`config.mk`:
```
export PLATFORM = ihp-sg13g2
export DESIGN_NAME = ram_sync
export DESIGN_NICKNAME = d
export VERILOG_FILES = /design/src/rtl/ram_sync.sv
export SDC_FILE = /design/constraint.sdc
export NUM_CORES = 1
export LEC_CHECK = 0
export BUFFER_PORTS_ARGS = -buffer_cell sg13g2_buf_4
export CELL_PAD_IN_SITES_DETAIL_PLACEMENT = 2
export CELL_PAD_IN_SITES_GLOBAL_PLACEMENT = 2
export CORE_MARGIN = 30
export CORE_UTILIZATION = 47
export DETAILED_ROUTE_END_ITERATION = 6
export MAX_ROUTING_LAYER = Metal4
export PLACE_DENSITY = 0.8
export SLEW_MARGIN = 20
export SYNTH_ARGS = -nofsm -noshare
export SYNTH_HDL_FRONTEND = slang
export SYNTH_SLANG_ARGS = --single-unit
```
`constraint.sdc`:
```
create_clock -name clk -period 1.8 [get_ports clk]
set_input_delay 0.18 -clock clk [delete_from_list [all_inputs] [get_ports clk]]
set_output_delay 0.18 -clock clk [all_outputs]
set_load 0.02 [all_outputs]
```
`src/rtl/ram_sync.sv`:
```
// Synchronous single-port RAM with byte enables, configurable read latency and a
// sequenced full-array clear that runs after reset or on demand.
//
// state    | meaning
// ---------+-------------------------------------------------------------
// ST_CLEAR | zeroing one word per edge from address 0 up; requests ignored
// ST_READY | accepting reads/writes; clr starts a new clear
module ram_sync #(
    parameter int DEPTH   = 5,
    parameter int WIDTH   = 8,
    parameter int LATENCY = 1
) (
    input  logic               clk,
    input  logic               rst,
    input  logic               cs_n,
    input  logic               req,
    input  logic               we,
    input  logic [DEPTH-1:0]   addr,
    input  logic [WIDTH/8-1:0] be,
    input  logic [WIDTH-1:0]   wdata,
    input  logic               clr,
    output logic               ready,
    output logic [WIDTH-1:0]   rdata,
    output logic               rvalid
);
    localparam int NBYTE = WIDTH / 8;

    localparam logic [0:0] ST_CLEAR = 1'b0;
    localparam logic [0:0] ST_READY = 1'b1;

    logic [0:0]       state;
    logic [DEPTH-1:0] clr_cnt;
    logic             clr_last;
    logic             accept;
    logic             acc_rd;
    logic             acc_wr;
    logic             clr_go;

    logic [WIDTH-1:0] mem [2**DEPTH];

    logic [LATENCY-1:0] pipe_vld;
    logic [WIDTH-1:0]   pipe_dat [LATENCY];

    assign ready    = (state == ST_READY);
    assign accept   = req & ~cs_n & ready & ~clr;
    assign acc_wr   = accept & we;
    assign acc_rd   = accept & ~we;
    assign clr_go   = ready & clr;
    assign clr_last = (clr_cnt == {DEPTH{1'b1}});

    always_ff @(posedge clk or posedge rst) begin
        if (rst) begin
            state   <= ST_CLEAR;
            clr_cnt <= '0;
        end else begin
            case (state)
                ST_CLEAR: begin
                    if (clr_last) begin
                        clr_cnt <= '0;
                        state   <= ST_READY;
                    end else begin
                        clr_cnt <= clr_cnt + 1'b1;
                    end
                end
                ST_READY: begin
                    if (clr) state <= ST_CLEAR;
                end
                default: state <= ST_CLEAR;
            endcase
        end
    end

    // The array itself is never reset; its contents are only trusted after a clear.
    always_ff @(posedge clk) begin
        if (state == ST_CLEAR) begin
            mem[clr_cnt] <= '0;
        end else if (acc_wr) begin
            for (int i = 0; i < NBYTE; i++) begin
                if (be[i]) mem[addr][8*i +: 8] <= wdata[8*i +: 8];
            end
        end
    end

    // Data stages only load behind a valid so rdata holds between pulses.
    always_ff @(posedge clk or posedge rst) begin
        if (rst) begin
            pipe_vld <= '0;
            for (int k = 0; k < LATENCY; k++) pipe_dat[k] <= '0;
        end else begin
            pipe_vld[0] <= acc_rd;
            if (acc_rd) pipe_dat[0] <= mem[addr];
            for (int k = 1; k < LATENCY; k++) begin
                pipe_vld[k] <= pipe_vld[k-1];
                if (pipe_vld[k-1]) pipe_dat[k] <= pipe_dat[k-1];
            end
            if (clr_go) pipe_vld <= '0;
        end
    end

    assign rvalid = pipe_vld[LATENCY-1];
    assign rdata  = pipe_dat[LATENCY-1];

endmodule

```
==> results of run 1 <==
==> placed cells by master (no fill, tap or decap), types with 37 or more instances in the layout <==
| master | synthesis | layout |
|---|---|---|
| buf_16 | 0 | 40 |
| tiehi | 1 | 256 |
| buf_2 | 36 | 41 |
| nand2_1 | 53 | 53 |
| buf_1 | 23 | 73 |
| dfrbpq_1 | 271 | 271 |
| mux2_1 | 268 | 268 |
| mux4_1 | 61 | 61 |
| buf_4 | 39 | 37 |
| nor2_1 | 47 | 47 |
==> registers in the layout (all words and copies together), names as in the netlist <==
register and flops:
mem 256, clr_cnt 5, rdata 8, ready 1, rvalid 1
==> metal layers <==
layer,GRT usage,vias to the layer above
Metal1,-,4214
Metal3,0.1305,74
Metal4,0.001987,0
Metal2,0.1987,3815
Metal5,-,-
==> cell usage after synthesis <==
cell / number / area (sq um)
nand3_1: 18 / 163.3
buf_4: 39 / 566.1
and4_1: 1 / 14.52
nor2_1: 47 / 341.1
o21ai_1: 25 / 226.8
nand2b_2: 2 / 29.03
buf_2: 36 / 326.6
nor4_1: 4 / 43.55
nand4_1: 6 / 65.32
mux2_1: 268 / 4863
a22oi_1: 8 / 86.79
dfrbpq_1: 271 / 13280
xnor2_1: 4 / 58.06
nand2b_1: 8 / 72.58
buf_8: 10 / 235.9
and2_1: 20 / 181.4
nor2b_1: 6 / 54.43
nor2b_2: 1 / 12.70
a21oi_2: 8 / 116.1
a21o_1: 3 / 38.10
tiehi: 1 / 7.258
xor2_1: 1 / 14.52
nor3_1: 13 / 117.9
nand2_1: 53 / 384.7
mux4_1: 61 / 2324
and3_2: 2 / 25.40
a21oi_1: 10 / 90.72
nor4_2: 1 / 21.77
nor3_2: 2 / 32.66
nand2_2: 2 / 21.77
nand3b_1: 1 / 12.70
buf_1: 23 / 166.9
or2_1: 3 / 27.22
or3_1: 4 / 50.80
inv_1: 14 / 76.20
==> worst reg2reg max path: stages (launching register included) <==
cell,delay [ns]
dfrbpq_1,0.18
buf_1,0.14
nor2_1,0.20
nand2_1,0.25
and2_1,0.21
a21oi_2,0.32
mux2_1,0.24
==> final timing paths <==
check	from	end	slack [ns]	depth (start not counted)
worst max register to register	ready	mem[30][7]	0.15	6
worst min-delay path	clr	ready	0.14	3
worst max-delay path	ready	mem[30][7]	0.15	6
min in group asynchronous	rst	clr_cnt[2]	0.33	2
max in group asynchronous	rst	rdata[2]	1.11	3
worst min register to register	rdata[3]	rdata[3]	0.29	2
==> power by group through the flow <==
stage	sequential (mW)	combinational, mW	clock, mW
after floorplan	8.47	1.18	0
after global placement	8.50	1.53	0
after detailed placement	8.51	1.55	0
after CTS	8.44	1.56	5.47
after global routing	8.45	1.68	5.68
final	8.44	1.57	5.43
==> area by class of cell <==
cell class / count / area, sq um
clock inverters: 1 / 5.443
fillers: 2735 / 22010
clock buffers: 49 / 2027
repair buffers: 161 / 1675
tie cells: 256 / 1858
multi-input cells: 582 / 9491
flip-flops and latches: 271 / 13280
inverters: 14 / 76.20
==> logic make-up (layout without fill, tap and decap cells) <==
family,count (synthesis),count (layout),synth area share
compound gates,54,54,0.02313
mux,329,329,0.2976
flops,271,271,0.5498
other cells,1,256,0.0003006
buf+inv,122,225,0.05681
simple gates,194,194,0.06928
xor+xnor,5,5,0.003006
==> metrics.md, run 1 <==
| Metric | Value |
|---|---|
| Worst Path Required | 1.98 ns |
| Status | finished, final reports clean |
| Post-DRT Antenna Nets | 0 |
| Worst skew pair latency | between 0.3 and 0.4 ns |
| Via count of the first global-routing pass | roughly 9,500 |
| Max-fanout violation count | 0 |
| Tot GR Track Use | 0.1120 |
| Worst hold path type | input port to flop |
| Sequential power share | 0.547 |
| Max frequency | just over 600 MHz |
| TritonCTS Buffers | 43 |
| #FFs+latches synth | 271 |
| Startpoint Class | flop |
| Clock power share | 0.352 |
| Placer Congestion | 0.6112 |
| Pre-CTS WS | between 0.07 and 0.08 ns |
| Switching share of power | 0.1810 |
| Peak VDD IR | just under 10 mV |
| Die area | a little over 0.08 sq mm |
| Pins Over Slew Limit | 0 |
| P&R area growth vs syn | 17.65% |
| Metal2 wire length | between 20,000 and 30,000 microns |
| Final worst-path cycle share | 0.9151 |
| Wire per inst | approximately 38 microns |
| Layout cell share with drive strength beyond 1 | 0.1162 |
| Core Region | a little over 0.05 sq mm |
| First-pass GRT wire length | around 75,000 microns |
| Final instance area | around 0.028 sq mm |
| Worst path bufs/invs | 1 |
| CP Max Fanout | 8 |
| Die H | about 290 microns |
| Rel. slew slack | 0.8263 |
| Synth unique cells | 35 |
| DR WL Metal4 | ~750 microns |
| Placed cells | approximately 1,300 |
| H-tree levels | 3 |
| Largest net degree at the start of global routing | 9 |
| Worst Tran Pin Value | around 0.44 ns |
| Hpwl dp | approximately 37,000 microns |
| Internal power | 12.65 mW |
| Cell chain of the critical path | buf_1 -> nor2_1 -> nand2_1 -> and2_1 -> a21oi_2 -> mux2_1 |
| DRC viols | 0 |
| Cts hold-fix bufs | 0 |
| Number of diodes | 0 |
| Clock Pin Slew Worst Setup and Hold Paths | ~0.030 ns |
| Crit path time final | roughly 1.6 ns |
| PostCTS Resize Cnt | 0 |
| Power Total | approximately 15 mW |
| Power share of the combinational group | 0.101 |
| Seq/Total Area, Yosys | 0.5498 |
| Final setup skew | 0.007142 ns |
| Initial DRT Pass Iterations | 4 |
| Crit path arrival time | ~1.8 ns |
| CP max stage delay | between 0.3 and 0.4 ns |
| Top Family by Delay on Critical Path | simple AND/OR/NAND/NOR gates |
| Yosys warning count | 1 |
| Metal3 Wirelength | approximately 22,000 microns |
| PortBufs | 29 |
| Root Buffer | buf_8 |
| Endpoints failing hold | 0 |
| Hold Slack | 0.1406 ns |
| Total grt overflow | 0 |
| CP Class | flop to flop |
| Max-cap viol count | 0 |
| CTS sink cnt | around 270 |
| Mapped cell area | about 0.024 sq mm |
| Crit. End Element | flop |
| Leak Pwr | roughly 1500 nW |
| Starting Density | 0.4789 |
| Worst setup margin | roughly 0.15 ns |
| Cell Area, Placed | 0.02638 sq mm |
| CTS Buffer Depth | 3 |
| Via/cell ratio | just over 6 |
| Crit path max-delay cell type | a21oi_2 |
| Initial antenna violation count | 0 |
| Setup TNS | 0 ns |
| Net Sw Power | 2.795 mW |
| Cell Pwr Density | ~540 mW/mm^2 |
| Setup violators final | 0 |
| Post CTS Setup Buffer Count | 0 |
| Top Metal Used | Metal4 |
| Tapcells | 0 |
| Via count | ~8,000 |
| Row count | slightly below 60 |
| Die X | between 200 and 300 microns |
| Avg Synthesized Cell Area | ~25 sq um |
| Post-synthesis cell count | 976 |
| Top Ports | 30 |
| CTS tree | built |
| DRT iter0 DRCs | 335 |
| Utilization after layout | 0.5634 |
| RSZ-0062 raised after global routing | false |
| Post-Layout Cell Count | about 1,300 |
| Overall routed net length | 50,230 microns |
| Final Net Count | between 1,000 and 1,500 |
Power figures use the tool's default switching activity.
==> run 2: changes to the inputs <==
- CORE_UTILIZATION: 47 -> 51
- CTS_CLUSTER_DIAMETER: unset -> 100
- PLACE_DENSITY: 0.8 -> 0.86
- clock period: 1.8 -> 1.9 ns (I/O delays scaled with it)
==> run 2 against run 1 <==
Against the previous run:
- power decreased by 5.1%
- cell count decreased by 0.97%
- via count increased by 2.6%
- global-route usage increased by 0.92 points
- sequential power decreased by 5.1%
- design area decreased by 0.89%
- sequential cell count unchanged
- clock power decreased by 5.2%
- critical path type unchanged
- critical endpoint is now mem[26][5]
- largest cell class unchanged
- largest power group unchanged
- highest routed layer unchanged
==> metrics.md, run 2 (synthesis gave the netlist of run 1 again) <==
| Metric | Value |
|---|---|
| Post-DRT Antenna Nets | 0 |
| Initial antenna violation count | 0 |
| Pins Over Slew Limit | 0 |
| H-tree levels | 3 |
| TritonCTS Buffers | 43 |
| Core Region | about 0.047 sq mm |
| Critical Path Start | ready |
| Initial DRT Pass Iterations | 4 |
| PostCTS Resize Cnt | 0 |
| Crit path max-delay cell type | a21oi_2 |
| Flop2flop setup slack | roughly 0.20 ns |
| Tapcells | 0 |
| Critical path endpoint | mem[26][5] |
| Cell chain of the critical path | nand2b_2 -> nor3_2 -> buf_2 -> buf_1 -> nand3_1 -> a21oi_2 -> mux2_1 |
| Crit path arrival time | ~1.9 ns |
| Die area | 0.07706 sq mm |
| Overall routed net length | 51,720 microns |
| Worst setup margin | approximately 0.20 ns |
| Placer Congestion | about 0.6 |
| Post-Layout Cell Count | around 1,300 |
| Tot GR Track Use | 0.1211 |
| Worst Path Required | between 2 and 2.5 ns |
| Worst skew pair latency | around 0.31 ns |
| CP Class | flop to flop |
| Final Net Count | between 1,000 and 1,500 |
| Die H | 277.6 microns |
| P&R area growth vs syn | 16.61% |
| Row count | 57 |
| Post CTS Setup Buffer Count | 0 |
| Hpwl dp | 36,560 microns |
| Hold Slack | around 0.15 ns |
| Reg2Reg Depth | 7 |
| Startpoint Class | flop |
| DRT iter0 DRCs | around 450 |
| Die X | 277.6 microns |
| Final worst-path cycle share | 0.8968 |
| CTS tree | built |
| Cell Area, Placed | roughly 0.026 sq mm |
| Final instance area | about 0.028 sq mm |
| CP Max Fanout | 8 |
| CP max stage delay | 0.36 ns |
| Final setup skew | 0.008062 ns |
| Max-cap viol count | 0 |
| Status | finished, final reports clean |
| Power Total | about 15 mW |
| Root Buffer | buf_8 |
| R2R Path Start | ready |
| Rel. slew slack | 0.8485 |
| Top reg by flops | mem |
| Most common cell after layout, fill and taps aside | dfrbpq_1 |
| Layout cell share with drive strength beyond 1 | 0.09538 |
| Max reg flops | around 260 |
| Cts hold-fix bufs | 0 |
| Pre-CTS WS | a little under 0.06 ns |
| Max-fanout violation count | 0 |
| First-pass GRT wire length | roughly 76,000 microns |
| Via count | roughly 8,300 |
| Peak VDD IR | slightly above 7 mV |
| Cell Pwr Density | around 520 mW/mm^2 |
| Setup TNS | 0 ns |
| Crit. End Element | flop |
| Top Ports | 30 |
| DRC viols | 0 |
| Starting Density | 0.5165 |
| R2R Path End | mem[26][5] |
| Via/cell ratio | around 6.3 |
| Leak Pwr | approximately 1300 nW |
| Total grt overflow | 0 |
| Wire per inst | a little under 40 microns |
| Clock Pin Slew Worst Setup and Hold Paths | approximately 0.030 ns |
| Worst hold path type | input port to flop |
| Endpoints failing hold | 0 |
| Max frequency | about 600 MHz |
| CTS sink cnt | between 200 and 300 |
| Utilization after layout | 0.6023 |
| Setup violators final | 0 |
| Number of diodes | 0 |
| FILL cells | about 2,400 |
| RSZ-0062 raised after global routing | false |
| Most frequent cells in the layout | 271 x dfrbpq_1, 268 x mux2_1, 256 x tiehi, 89 x buf_1, 61 x mux4_1 |
| CTS Buffer Depth | 3 |
| Placed cells | between 1,000 and 1,500 |
| Largest net degree at the start of global routing | 9 |
| Crit path time final | 1.704 ns |
| PortBufs | 29 |
| Worst Tran Pin Value | ~0.38 ns |
| Via count of the first global-routing pass | around 9,400 |
run 2: layout make-up:
cell class                      instances  area (sq um)  area share
Tie cell                              256          1858     0.06599
Sequential cell                       271         13280      0.4715
Timing Repair Buffer                  148          1422     0.05052
Clock inverter                          1         5.443   0.0001933
Clock buffer                           49          2027     0.07198
Inverter                               14         76.20    0.002707
Multi-Input combinational cell        582          9491      0.3371
run 2: how the worst min path moves through the flow:
stage,start,end,cells after the start
after global routing,clr,ready,3
after floorplan,clr_cnt[0],clr_cnt[0],1
after global placement,clr_cnt[2],clr_cnt[2],1
after detailed placement,clr_cnt[2],clr_cnt[2],1
final,clr,ready,3
after CTS,clr,ready,3
run 2: routing by layer:
metal,routed length [microns],global-route usage,part of all wire
Metal4,1538,0.001172,0.030
Metal2,27380,0.2153,0.53
Metal5,0,-,0
Metal3,22800,0.1415,0.44
run 2: power breakdown:
group | total [mW] | internal, mW | switching, mW
sequential | 8.01 | 7.91 | 0.103
combinational | 1.50 | 0.668 | 0.828
clock | 5.15 | 3.40 | 1.75
run 2: critical path, delay by kind of cell (launching register included):
family / cells / cell delay (ns)
buffers and inverters: 2 / 0.25
AO/OA/AOI/OAI: 1 / 0.36
multiplexers: 1 / 0.25
AND/OR/NAND/NOR: 3 / 0.47
flip-flops: 1 / 0.25
==> run 3: changes to the inputs <==
- CELL_PAD_IN_SITES_DETAIL_PLACEMENT: 2 -> unset
- CELL_PAD_IN_SITES_GLOBAL_PLACEMENT: 2 -> unset
- CORE_UTILIZATION: 51 -> 52
- PLACE_DENSITY: 0.86 -> 0.69
- SLEW_MARGIN: 20 -> 15
==> run 3 against run 2 <==
Against the previous run:
- cell count down 0.45%
- sequential cell count stayed put
- wire length down 14%
- critical path depth fell by 1
- utilization up 1.5 points
- combinational power down 5%
- via count down 2.5%
- setup slack gained 0.0063 ns
- global-route usage shrank 1.5 points
- power decreased by 0.71%
- first-iteration DRC count is 6.7% lower
==> metrics.md, run 3 (synthesis gave the netlist of run 1 again) <==
| Metric | Value |
|---|---|
| Status | finished, final reports clean |
| Tapcells | 0 |
| Starting Density | 0.5305 |
| CTS sink cnt | approximately 270 |
| Flop2flop setup slack | around 0.2 ns |
| CTS tree | built |
| Cell Area, Placed | between 0.02 and 0.03 sq mm |
| Post-Layout Cell Count | roughly 1,300 |
| PostCTS Resize Cnt | 0 |
| Layout cell share with drive strength beyond 1 | 0.1019 |
| Crit path time final | between 1.5 and 2 ns |
| Overall routed net length | about 45,000 microns |
| CTS Buffer Depth | 3 |
| Hold Crit Endpoint | ready |
| Worst skew pair latency | 0.31 ns |
| Pins Over Slew Limit | 0 |
| Utilization after layout | 0.6171 |
| TritonCTS Buffers | between 40 and 50 |
| Initial antenna violation count | 0 |
| Hold path cells | 3 |
| FILL cells | about 2,100 |
| Reg2Reg Depth | 6 |
| RSZ-0062 raised after global routing | false |
| Rel. slew slack | 0.8280 |
| Most common cell after layout, fill and taps aside | dfrbpq_1 |
| Row count | 56 |
| Setup TNS | 0 ns |
| Final worst-path cycle share | 0.8935 |
| Setup violators final | 0 |
| Tot GR Track Use | 0.1063 |
| Die area | between 0.07 and 0.08 sq mm |
| CP Max Fanout | 8 |
| P&R area growth vs syn | 16.34% |
| Total grt overflow | 0 |
| Startpoint Class | flop |
| Power Total | about 15 mW |
| R2R Path Start | ready |
| Placer Congestion | roughly 0.63 |
| Root Buffer | buf_8 |
| Top reg by flops | mem |
| Number of diodes | 0 |
| Max-cap viol count | 0 |
| Placed cells | 1,265 |
| Final setup skew | approximately 0.0091 ns |
| Worst Path Required | about 2.1 ns |
| Final Net Count | 1,330 |
| Endpoints failing hold | 0 |
| Peak VDD IR | ~10 mV |
| Wire per inst | between 30 and 40 microns |
| CP Class | flop to flop |
| Initial DRT Pass Iterations | 4 |
| Core Region | roughly 0.046 sq mm |
| Cts hold-fix bufs | 0 |
| DRT iter0 DRCs | a little over 400 |
| Leak Pwr | around 1300 nW |
| Most frequent cells in the layout | 271 x dfrbpq_1, 268 x mux2_1, 256 x tiehi, 76 x buf_1, 61 x mux4_1 |
| Worst Tran Pin Value | around 0.43 ns |
| Cell Pwr Density | 517.9 mW/mm^2 |
| Top Ports | 30 |
| Via count | 8,101 |
| Via/cell ratio | roughly 6.2 |
| Post-DRT Antenna Nets | 0 |
| Post CTS Setup Buffer Count | 0 |
| Hpwl dp | 32,760 microns |
| Hold_sp | clr |
| Max-fanout violation count | 0 |
| Clock Pin Slew Worst Setup and Hold Paths | approximately 0.03 ns |
| PortBufs | 29 |
| Worst setup margin | 0.2023 ns |
| DRC viols | 0 |
| Final instance area | 0.02809 sq mm |
| H-tree levels | 3 |
| Max frequency | ~590 MHz |
| Largest net degree at the start of global routing | 9 |
| Via count of the first global-routing pass | between 8,000 and 9,000 |
| Hold Slack | 0.1557 ns |
| Die H | 275.5 microns |
| Die X | between 200 and 300 microns |
| Worst hold path type | input port to flop |
| First-pass GRT wire length | about 67,000 microns |
| Crit. End Element | flop |
| Crit path arrival time | approximately 1.9 ns |
| R2R Path End | mem[29][6] |
| Pre-CTS WS | ~0.17 ns |
| Max reg flops | roughly 260 |
[run 3: cell types whose count changed in the layout (fill, tap and decap cells not counted), sizes merged]
cell,delta
buf,-6
[run 3: layout make-up]
cell class	instances	area [sq um]	area share
Tie cell	256	1858	0.06614
Sequential cell	271	13280	0.4726
Inverter	14	76.20	0.002713
Multi-Input combinational cell	582	9493	0.3379
Timing Repair Buffer	142	1357	0.04831
Clock inverter	1	5.443	0.0001938
Clock buffer	49	2027	0.07214
[run 3: worst max-delay path, cell delays in order (launching register included)]
cell      delay [ns]
dfrbpq_1        0.26
nand2b_2        0.16
nor3_2          0.23
buf_1           0.22
and2_1          0.30
buf_1           0.24
mux2_1          0.16
[run 3: per-layer routing]
metal	track usage	wire, microns
Metal2	0.1811	22570
Metal3	0.1311	20960
Metal4	0	1017
Metal5	-	0
[run 3: how the worst max path moves through the flow]
stage,start,endpoint,slack [ns]
floorplan,ready,mem[25][0],0.55
global placement,clr,mem[11][7],0.21
detailed placement,ready,mem[11][7],0.17
CTS,ready,mem[11][7],0.15
global route,ready,mem[29][6],0.06
finish,ready,mem[29][6],0.20
[run 3: report_power, final]
part	internal (mW)	switching (mW)
clock	3.39	1.72
combinational	0.665	0.765
sequential	7.91	0.0998
